### src/rtl/tdc_capture_ctrl.sv
// rtl/tdc_capture_ctrl.sv - coarse counter TDC: start/stop interval capture FSM
// Define TDC_AVG_EN to publish the average of every four intervals instead of each one.
module tdc_capture_ctrl #(
    parameter int CNT_WIDTH = 16
) (
    input  logic                 clk,
    input  logic                 rst,
    input  logic                 ena,
    input  logic                 start_in,
    input  logic                 stop_in,
    input  logic [7:0]           cfg_ctrl,
    input  logic [7:0]           cfg_timeout,
    output logic [CNT_WIDTH-1:0] result,
    output logic                 result_valid,
    output logic                 timeout_flag,
    output logic                 busy,
    output logic [7:0]           meas_count,
    output logic [1:0]           state_o
);

    typedef enum logic [1:0] {
        S_IDLE  = 2'b00,
        S_ARMED = 2'b01,
        S_RUN   = 2'b10,
        S_DONE  = 2'b11
    } state_t;

    localparam int LW = CNT_WIDTH + 16;

    state_t               state_q;
    logic [CNT_WIDTH-1:0] cnt_q;
    logic [CNT_WIDTH-1:0] result_q;
    logic                 result_valid_q;
    logic                 timeout_flag_q;
    logic [7:0]           meas_count_q;
    logic                 start_prev_q;
    logic                 stop_prev_q;
    logic                 arm_prev_q;

    logic arm, cont, clr, pol;
    logic start_edge, stop_edge, arm_rise;
    logic [LW-1:0] limit_w;
    logic to_hit, sat_hit;
    logic                 fin_d;
    logic                 fin_to_d;
    logic [CNT_WIDTH-1:0] fin_val_d;
    logic                 unused_rsvd;

    assign arm         = cfg_ctrl[0];
    assign cont        = cfg_ctrl[1];
    assign clr         = cfg_ctrl[2];
    assign pol         = cfg_ctrl[3];
    assign unused_rsvd = ^cfg_ctrl[7:4];

    assign start_edge = pol ? (start_prev_q & ~start_in) : (~start_prev_q & start_in);
    assign stop_edge  = pol ? (stop_prev_q & ~stop_in) : (~stop_prev_q & stop_in);
    assign arm_rise   = arm & ~arm_prev_q;

    // A limit that does not fit in the counter can never match; saturation ends the run instead.
    assign limit_w = LW'(cfg_timeout) << 8;
    assign to_hit  = (cfg_timeout != 8'd0) && ((limit_w >> CNT_WIDTH) == '0)
                     && (cnt_q == limit_w[CNT_WIDTH-1:0]);
    assign sat_hit = &cnt_q;

    always_comb begin
        fin_d     = 1'b0;
        fin_to_d  = 1'b0;
        fin_val_d = '0;
        if (state_q == S_ARMED && arm && start_edge && stop_edge) begin
            fin_d = 1'b1;
        end else if (state_q == S_RUN && arm) begin
            if (stop_edge) begin
                fin_d     = 1'b1;
                fin_val_d = cnt_q;
            end else if (to_hit || sat_hit) begin
                fin_d     = 1'b1;
                fin_to_d  = 1'b1;
                fin_val_d = '1;
            end
        end
    end

`ifdef TDC_AVG_EN
    logic [CNT_WIDTH+1:0] acc_q;
    logic [1:0]           batch_q;
    logic                 pub_q;
    logic [CNT_WIDTH+1:0] sum_d;

    assign sum_d = acc_q + (CNT_WIDTH+2)'(fin_val_d);
`endif

    always_ff @(posedge clk) begin
        if (rst) begin
            state_q        <= S_IDLE;
            cnt_q          <= '0;
            result_q       <= '0;
            result_valid_q <= 1'b0;
            timeout_flag_q <= 1'b0;
            meas_count_q   <= 8'd0;
            start_prev_q   <= 1'b0;
            stop_prev_q    <= 1'b0;
            arm_prev_q     <= 1'b0;
`ifdef TDC_AVG_EN
            acc_q          <= '0;
            batch_q        <= 2'd0;
            pub_q          <= 1'b0;
`endif
        end else if (ena) begin
            start_prev_q <= start_in;
            stop_prev_q  <= stop_in;
            arm_prev_q   <= arm;
            if (clr) begin
                state_q        <= S_IDLE;
                cnt_q          <= '0;
                result_q       <= '0;
                result_valid_q <= 1'b0;
                timeout_flag_q <= 1'b0;
                meas_count_q   <= 8'd0;
`ifdef TDC_AVG_EN
                acc_q          <= '0;
                batch_q        <= 2'd0;
                pub_q          <= 1'b0;
`endif
            end else if (fin_d) begin
                state_q <= S_DONE;
`ifdef TDC_AVG_EN
                if (fin_to_d) begin
                    result_q       <= '1;
                    timeout_flag_q <= 1'b1;
                    acc_q          <= '0;
                    batch_q        <= 2'd0;
                    pub_q          <= 1'b1;
                end else if (batch_q == 2'd3) begin
                    result_q <= sum_d[CNT_WIDTH+1:2];
                    acc_q    <= '0;
                    batch_q  <= 2'd0;
                    pub_q    <= 1'b1;
                end else begin
                    acc_q   <= sum_d;
                    batch_q <= batch_q + 2'd1;
                    pub_q   <= 1'b0;
                end
`else
                result_q <= fin_val_d;
                if (fin_to_d) begin
                    timeout_flag_q <= 1'b1;
                end
`endif
            end else begin
                case (state_q)
                    S_IDLE: begin
                        if (arm_rise) begin
                            state_q        <= S_ARMED;
                            timeout_flag_q <= 1'b0;
                        end
                    end
                    S_ARMED: begin
                        if (!arm) begin
                            state_q <= S_IDLE;
                        end else if (start_edge) begin
                            cnt_q   <= CNT_WIDTH'(1);
                            state_q <= S_RUN;
                        end
                    end
                    S_RUN: begin
                        if (!arm) begin
                            state_q <= S_IDLE;
                        end else begin
                            cnt_q <= cnt_q + CNT_WIDTH'(1);
                        end
                    end
                    S_DONE: begin
`ifdef TDC_AVG_EN
                        if (pub_q) begin
                            result_valid_q <= 1'b1;
                        end
`else
                        result_valid_q <= 1'b1;
`endif
                        meas_count_q <= meas_count_q + 8'd1;
                        state_q      <= (cont && arm) ? S_ARMED : S_IDLE;
                    end
                    default: state_q <= S_IDLE;
                endcase
            end
        end
    end

    assign result       = result_q;
    assign result_valid = result_valid_q;
    assign timeout_flag = timeout_flag_q;
    assign meas_count   = meas_count_q;
    assign state_o      = state_q;
    assign busy         = (state_q == S_ARMED) || (state_q == S_RUN);

endmodule

### config.mk
export PLATFORM = asap7
export DESIGN_NAME = tdc_capture_ctrl
export DESIGN_NICKNAME = d
export VERILOG_FILES = /design/src/rtl/tdc_capture_ctrl.sv
export SDC_FILE = /design/constraint.sdc
export NUM_CORES = 1
export LEC_CHECK = 0
export BUFFER_PORTS_ARGS = -buffer_cell BUFx4_ASAP7_75t_R
export CAP_MARGIN = 10
export CORE_UTILIZATION = 55
export CORNER = TC
export DETAILED_ROUTE_END_ITERATION = 10
export MAX_ROUTING_LAYER = M5
export PLACE_DENSITY = 0.79
export SYNTH_ARGS = -nofsm -noshare
export SYNTH_HDL_FRONTEND = slang
export SYNTH_SLANG_ARGS = --single-unit
### constraint.sdc
# times in ps, capacitances in fF
create_clock -name clk -period 510 [get_ports clk]
set_input_delay 0 -clock clk [delete_from_list [all_inputs] [get_ports clk]]
set_output_delay 0 -clock clk [all_outputs]
set_load 5 [all_outputs]
* After elaboration in Yosys (flattened, before gate mapping)
Index checks and enable logic that the tools add are counted.
Widths: inputs -> output; s select.
** Cells by class
- Add/subtract/negate cells :: 2
- Eq/ne operators :: 12
- Muxes and demuxes :: 40
- Bitwise logic cells :: 10
- Reductions and logical operators :: 21
** Operators by type and width (number)
- $mux 16 :: 11
- $pmux 16 s2 :: 1
- $mux 8 :: 3
- $mux 1 :: 18
- $add 16x1->16 const B :: 1
- $eq 16x16->1 :: 1
- $reduce_and 16->1 :: 1
- $mux 2 :: 6
- $ne 3x3->1 const B :: 3
- $reduce_bool 3->1 :: 3
- $add 8x1->8 const B :: 1
- $ne 4x4->1 const B :: 2
- $pmux 2 s4 :: 1
- $reduce_and 4->1 :: 2
- $reduce_bool 8->1 :: 1
- $logic_and 1x1->1 :: 6
- $reduce_and 6->1 :: 1
- $and 1x1->1 :: 5
- $ne 5x5->1 const B :: 1
- $not 1->1 :: 5
- $eq 2x2->1 const B :: 2
- $reduce_bool 2->1 :: 2
- $ne 3x2->1 const B :: 1
- $reduce_and 3->1 :: 1
- other kinds (5) :: 6
** Word-level totals
- Flip-flop bits (word level) :: 47
- Input port bits :: 21
- Output and inout bits :: 29
- Word-level logic and storage cells :: 94

* Longest topological paths before layout
Gate-level depths: netlist of the first run.
- Depth after elaboration :: 10
- Gate-level depth with buffers :: 9
- Gate-level depth less buffers :: 7

* Least setup slack after synthesis of the first run
Ideal clock, no wire load.
- Path type :: reg2reg
- From :: register cnt_q[1]
- To :: register cnt_q[13]
- Setup time :: 20.1 ps
- Arrival time :: 348.6 ps
- Required time :: 489.9 ps
- Slack :: 141.2 ps
- Stages on the path, launching flop included :: 9
- Path buffers :: 1
- Clock period less this slack :: 368.8 ps
- Cells stage by stage :: DFFHQNx1 -> OR4x2 -> OR5x1 -> OA211x2 -> AO21x2 -> AO32x1 -> BUFx6f -> NAND3x1 -> AND3x2
** Between the ends
- Word-level cells in the longest chain between the ends :: 9
- Elaborated cells on any way between the ends :: 15
- Those cells by class :: add/sub: 1; eq/ne: 2; mux: 8; reduce/logical: 4
** Ends and longest elaborated chain
- start: declaration :: line 31 : logic [CNT_WIDTH-1:0] cnt_q;
- start signal: assignment :: line 169 : cnt_q <= cnt_q + CNT_WIDTH'(1);
- parallel branches: the longest is 9 deep, another holds $add 16x1->16
Parallel ways; which one is timed is not known. The select of a mux whose other input is x is not followed.
A chain may end at the register's enable or synchronous reset.

* Final worst setup path of the first run
- From :: register cnt_q[0]
- To :: register cnt_q[13]
Same word-level chain as after synthesis.

==> flow_summary.ini, run 1 <==
[outcome]
status = finished clean

[timing]
fmax_ghz = 2.37
fin_crit_sh_pct = 82.6
report.final.slew_viol_count = 0
rsz0062_at_grt = false
setup_viol = 0
fin_crit_ps = 421
fin_tns_setup_ps = 0
maxSlewHeadroom_pct = 54.1
tightest_slew_ps = 147
skew_ps = 6.09
hold_viol = 0

[yosys]
syn_area_per_cell_um2 = 0.121
syn_area_um2 = 41.2
syn-num-nets = 362
synth_ff_type = DFFHQNx1
synth_top_area_share_pct = 33.2
synth_area_leaders = DFFHQNx1, AOI21x1, INVx1
yosysUniqueCellTypes = 35
ys_seq_elements = 47
synth-async-reset-ratio_pct = 0
ys_top_cells_by_count = INVx1, DFFHQNx1, AO21x1, NAND2x1, AOI21x1
syn_inst = 341
ys_seq_area_share_pct = 33.2
synth.most_common_cell = INVx1
synth-warning-count = 1
yosysTopAreaCell = DFFHQNx1

[power]
design_power_total_uw = 191
p_leak_nw = 44.2
vdd.ir_drop.worst_mv = 1.35
cellPowerDensity_nw_per_um2 = 4020

[critical_path]
crit_required_ps = 554
slowest_stage = DFFHQNx1
crit_fanout = 9
worstPathArrival_ps = 465
path_cells = OR4x2 > OR5x1 > OA211x2 > AO21x2 > AO32x1 > NAND3x1 > AND3x2
endpoint_kind = flop
max_stage_delay_ps = 89
cp-start-kind = flop
path_class = flop to flop

[floorplanning]
die-area_um2 = 114
start_util_pct = 57.4
boundaryPins = 50
die_w_um = 10.7
rows = 31
core-area_um2 = 71.9
die_h_um = 10.7

[finish]
fin_nets = 408
drive_gt1_share_pct = 34.8
diodes = 0
stdcell_count = 450
fillerInstances = 410
area_growth_pct = 15.4

[drt]
ant_nets = 0
drtIter0Drc = 49
vias = 3036
wl_per_cell_um = 1.64
via_per_inst = 6.75
drt-pass1-iter-count = 3
finalWirelength_um = 737
drc_errors = 0

[clock_tree]
ctsLongestPathBuffers = 2
cts_resized = 0
cts_max_level = 2
clkLatencyLatePin_ps = 57
path_clk_slew_ps = 43
cts_root_buf = BUFx2
cts_tree = done
numClockSinks = 47
cts_buffers = 5

[place]
dp_hpwl_um = 558
gp_congestion = 0.540
dp.cells = 432
io_buffers = 45

[job]
timing.max_cap.violations = 0

[worst_hold_path]
hold_class = input pin to flop

[global_route]
grt_max_degree = 22
grt_pass1_vias = 2824
grt_pass1_wl_mm = 1.23
overflow = 0
gr-usage-all-layers_pct = 10.6
[flip-flops by register name, indices dropped and copies added (netlist names)]
signal and count:
meas_count 8, state_o 2, start_prev_q 1, cnt_q 16, result_valid 1, arm_prev_q 1, timeout_flag 1, result 16
stop_prev_q 1
[worst max-delay path: cells and delay by family (launching register included)]
family | cells | cell delay [ps]
and+or+nand+nor | 4 | 188
AOI/OAI and AO/OA | 3 | 127
DFF | 1 | 89
[metrics by stage]
stage	instance area (µm²)	utilization (%)	hold WS, ps	worst slack [ps]
after floorplan	41.2	-	19.4	141
after global placement	46.3	64.4	40.8	99.6
after detailed placement	46.3	64.4	41.7	96.8
after CTS	47.6	66.3	1.78	91.3
after global routing	47.6	66.3	1.60	78.7
final	47.6	66.3	3.47	88.7
[cells in the final DEF, fill, tap and decap left out, types with 3 or more instances in the layout]
cell type	Yosys	routed
OR4x1	6	6
OR5x1	4	4
NAND2x1	26	26
OR3x1	23	23
AO21x1	26	26
OA211x2	22	22
AND3x1	9	9
AND4x1	4	4
AO31x2	7	7
INVx1	59	59
BUFx2	12	16
XNOR2x2	10	10
NOR2x1	11	11
OR2x2	6	6
AOI21x1	25	25
AND2x2	9	9
DFFHQNx1	47	47
BUFx4	0	45
OA21x2	10	10
OAI21x1	3	3
[power by group]
part	internal (mW)	switching, mW
Clock	0.0136	0.0354
Combinational	0.0142	0.0161
Sequential	0.110	0.00187
[logic make-up (layout without fill, tap and decap cells)]
logic type      Yosys count  in the layout  share of synthesized area [%]
simple gates            105            105                           23.5
compound gates          102            102                           29.4
buf+inv                  76            123                           9.65
flops                    47             47                           33.2
xor+xnor                 11             11                           4.28
[layer usage]
metal | wire, µm | GRT usage (%) | vias up
M4 | 56 | 2.16 | 34
M2 | 292 | 19.1 | 1599
M6 | 0 | - | 0
M7 | 0 | - | -
M5 | 28 | 2.40 | 0
M1 | - | - | 1260
M3 | 359 | 16.1 | 143
[repair_timing]
| action | CTS | global route |
|---|---|---|
| hold endpoints to repair | 19 | 0 |
| setup buffers | 0 | 0 |
| hold buffers | 10 | 0 |
[worst paths after layout]
| path | start | endpoint | cells past startpoint | slack, ps |
|---|---|---|---|---|
| worst min register to register | cnt_q[3] | cnt_q[3] | 1 | 62 |
| worst max-delay path | cnt_q[0] | cnt_q[13] | 7 | 89 |
| worst max register to register | cnt_q[0] | cnt_q[13] | 7 | 89 |
| worst min-delay path | cfg_ctrl[2] | result_valid | 4 | 3 |
[layout make-up]
| type | instances | area, µm² | share of cell area (%) |
|---|---|---|---|
| clock buffers | 6 | 0.437 | 0.919 |
| clock inverters | 2 | 0.146 | 0.306 |
| inverters | 60 | 2.64 | 5.54 |
| multi-input cells | 218 | 23.6 | 49.5 |
| flip-flops and latches | 47 | 13.7 | 28.8 |
| well taps | 62 | 1.81 | 3.80 |
| repair buffers | 55 | 5.32 | 11.2 |
Note: power is estimated with default switching activity, not from simulation.
==> inputs of run 2 (changes only) <==
Settings changed: CORE_UTILIZATION 55 to 52, PLACE_DENSITY 0.79 to 0.78.
Clock period 510 ps to 376 ps, I/O delays scaled along.
==> flow_summary.ini, run 2 (same netlist as run 1, synthesis figures left out) <==
[outcome]
status = finished clean

[drt]
wirelength_m2_um = 309
wl_per_cell_um = 1.64
route.m3.wl_um = 379
via_per_inst = 6.80
drt-pass1-iter-count = 2
vias = 3216
finalWirelength_um = 774
ant_nets = 0
routed-wl-m4_um = 61
drtIter0Drc = 65
drc_errors = 0

[global_route]
overflow = 0
grt_pass1_vias = 2961
gr-usage-all-layers_pct = 10.6
grt_pass1_wl_mm = 1.30
grt_max_degree = 19

[power]
power.share.switching_pct = 26.0
p_leak_nw = 48.9
cellPowerDensity_nw_per_um2 = 5860
vdd.ir_drop.worst_mv = 2.33
p_switching_uw = 76.1
clkPwrFrac_pct = 33.4
design_power_total_uw = 293
combPwrFrac_pct = 15.0
cellInternalPower_uw = 216
p_seq_share_pct = 51.6

[critical_path]
slowest_stage = DFFHQNx1
crit_required_ps = 427
max_stage_delay_ps = 67
cp-start-kind = flop
endpoint_kind = flop
worstPathArrival_ps = 411
crit_family = simple AND/OR/NAND/NOR gates
path_cells = BUFx3 > OR5x1 > OR2x2 > OA211x2 > AO21x2 > AO32x2 > NAND3x1 > AND3x2
path_class = flop to flop
critPathBufInv = 1
r2r_slack_ps = 16
crit_fanout = 9

[finish]
diodes = 0
final_common_cell = INVx1
area_growth_pct = 21.1
fin_util_pct = 65.3
stdcell_count = 473
final_cell_mix = INVx1, DFFHQNx1, BUFx4
fin_nets = 429
drive_gt1_share_pct = 38.4

[clock_tree]
ctsLongestPathBuffers = 2
postCtsSetupRepairBufs = 0
path_clk_slew_ps = 46
numClockSinks = 47
cts_tree = done
cts_root_buf = BUFx2
clkLatencyLatePin_ps = 58
cts_buffers = 5
cts_max_level = 2

[place]
dp.cells = 454
preCtsSetupSlack_ps = 8.49
dp_hpwl_um = 596
gp_congestion = 0.572
io_buffers = 45

[timing]
fin_crit_sh_pct = 95.8
skew_ps = 5.96
setup_viol = 0
report.final.slew_viol_count = 0
rsz0062_at_grt = false
fin_crit_ps = 360
fmax_ghz = 2.77
maxSlewHeadroom_pct = 61.5
hold_viol = 0
setup_ws_ps = 15.6
fin_tns_setup_ps = 0
tightest_slew_ps = 123

[worst_hold_path]
hold_class = input pin to flop

[floorplanning]
boundaryPins = 50
die_h_um = 10.9
rows = 32
die-area_um2 = 119
die_w_um = 10.9
core-area_um2 = 76.5
start_util_pct = 53.9

[job]
timing.max_cap.violations = 0
[run 2: cell types whose count changed in the layout (fill, tap and decap cells not counted), sizes merged]
| cell | delta |
|---|---|
| INV | -1 |
| BUF | +22 |
[run 2: layer usage]
metal | up-vias | part of all wire [%] | global-route usage [%]
M6 | 0 | 0 | -
M7 | - | 0 | -
M3 | 174 | 49 | 16.7
M2 | 1708 | 40 | 18.2
M5 | 0 | 3.1 | 2.15
M4 | 32 | 7.9 | 2.37
M1 | 1302 | - | -
[run 2: through the flow]
step	hold slack [ps]	area, µm²
3_5_place_dp	40.8	48.1
2_1_floorplan	19.4	41.2
3_3_place_gp	40.8	48.1
5_1_grt	2.10	50.0
6_report	1.38	50.0
4_1_cts	0.914	49.9
[run 2: worst paths after layout]
| path | startpoint | cells after the start | end |
|---|---|---|---|
| max | cnt_q[12] | 8 | cnt_q[13] |
| max reg2reg | cnt_q[12] | 8 | cnt_q[13] |
| min | ena | 4 | result_valid |
| min reg2reg | cnt_q[3] | 2 | cnt_q[3] |
[run 2: power groups by stage]
stage	registers [mW]	clock network, mW	logic [mW]
after floorplan	0.158	0	0.0309
after global placement	0.158	0	0.0416
after detailed placement	0.158	0	0.0419
after CTS	0.151	0.0988	0.0439
after global routing	0.151	0.102	0.0456
final	0.151	0.0978	0.0438
[run 2: timing repair]
item                       CTS  global route
hold endpoints to repair    19             0
resized for setup            0             1
hold buffers                11             0
setup endpoints to repair    0             1
[run 2: worst register-to-register path, stage by stage, from the launching register on]
cell and delay [ps]:
DFFHQNx1 67, BUFx3 28, OR5x1 50, OR2x2 27, OA211x2 34, AO21x2 35
AO32x2 53, NAND3x1 28, AND3x2 31
[run 2: area by class of cell]
cell class                 count  area [µm²]
fill                         449        26.6
multi-input combinational    218        23.6
sequential                    47        13.7
timing repair buffer          76        7.14
inverter                      60        2.64
tap                           64        1.87
clock buffer                   7       0.919
clock inverter                 1       0.102
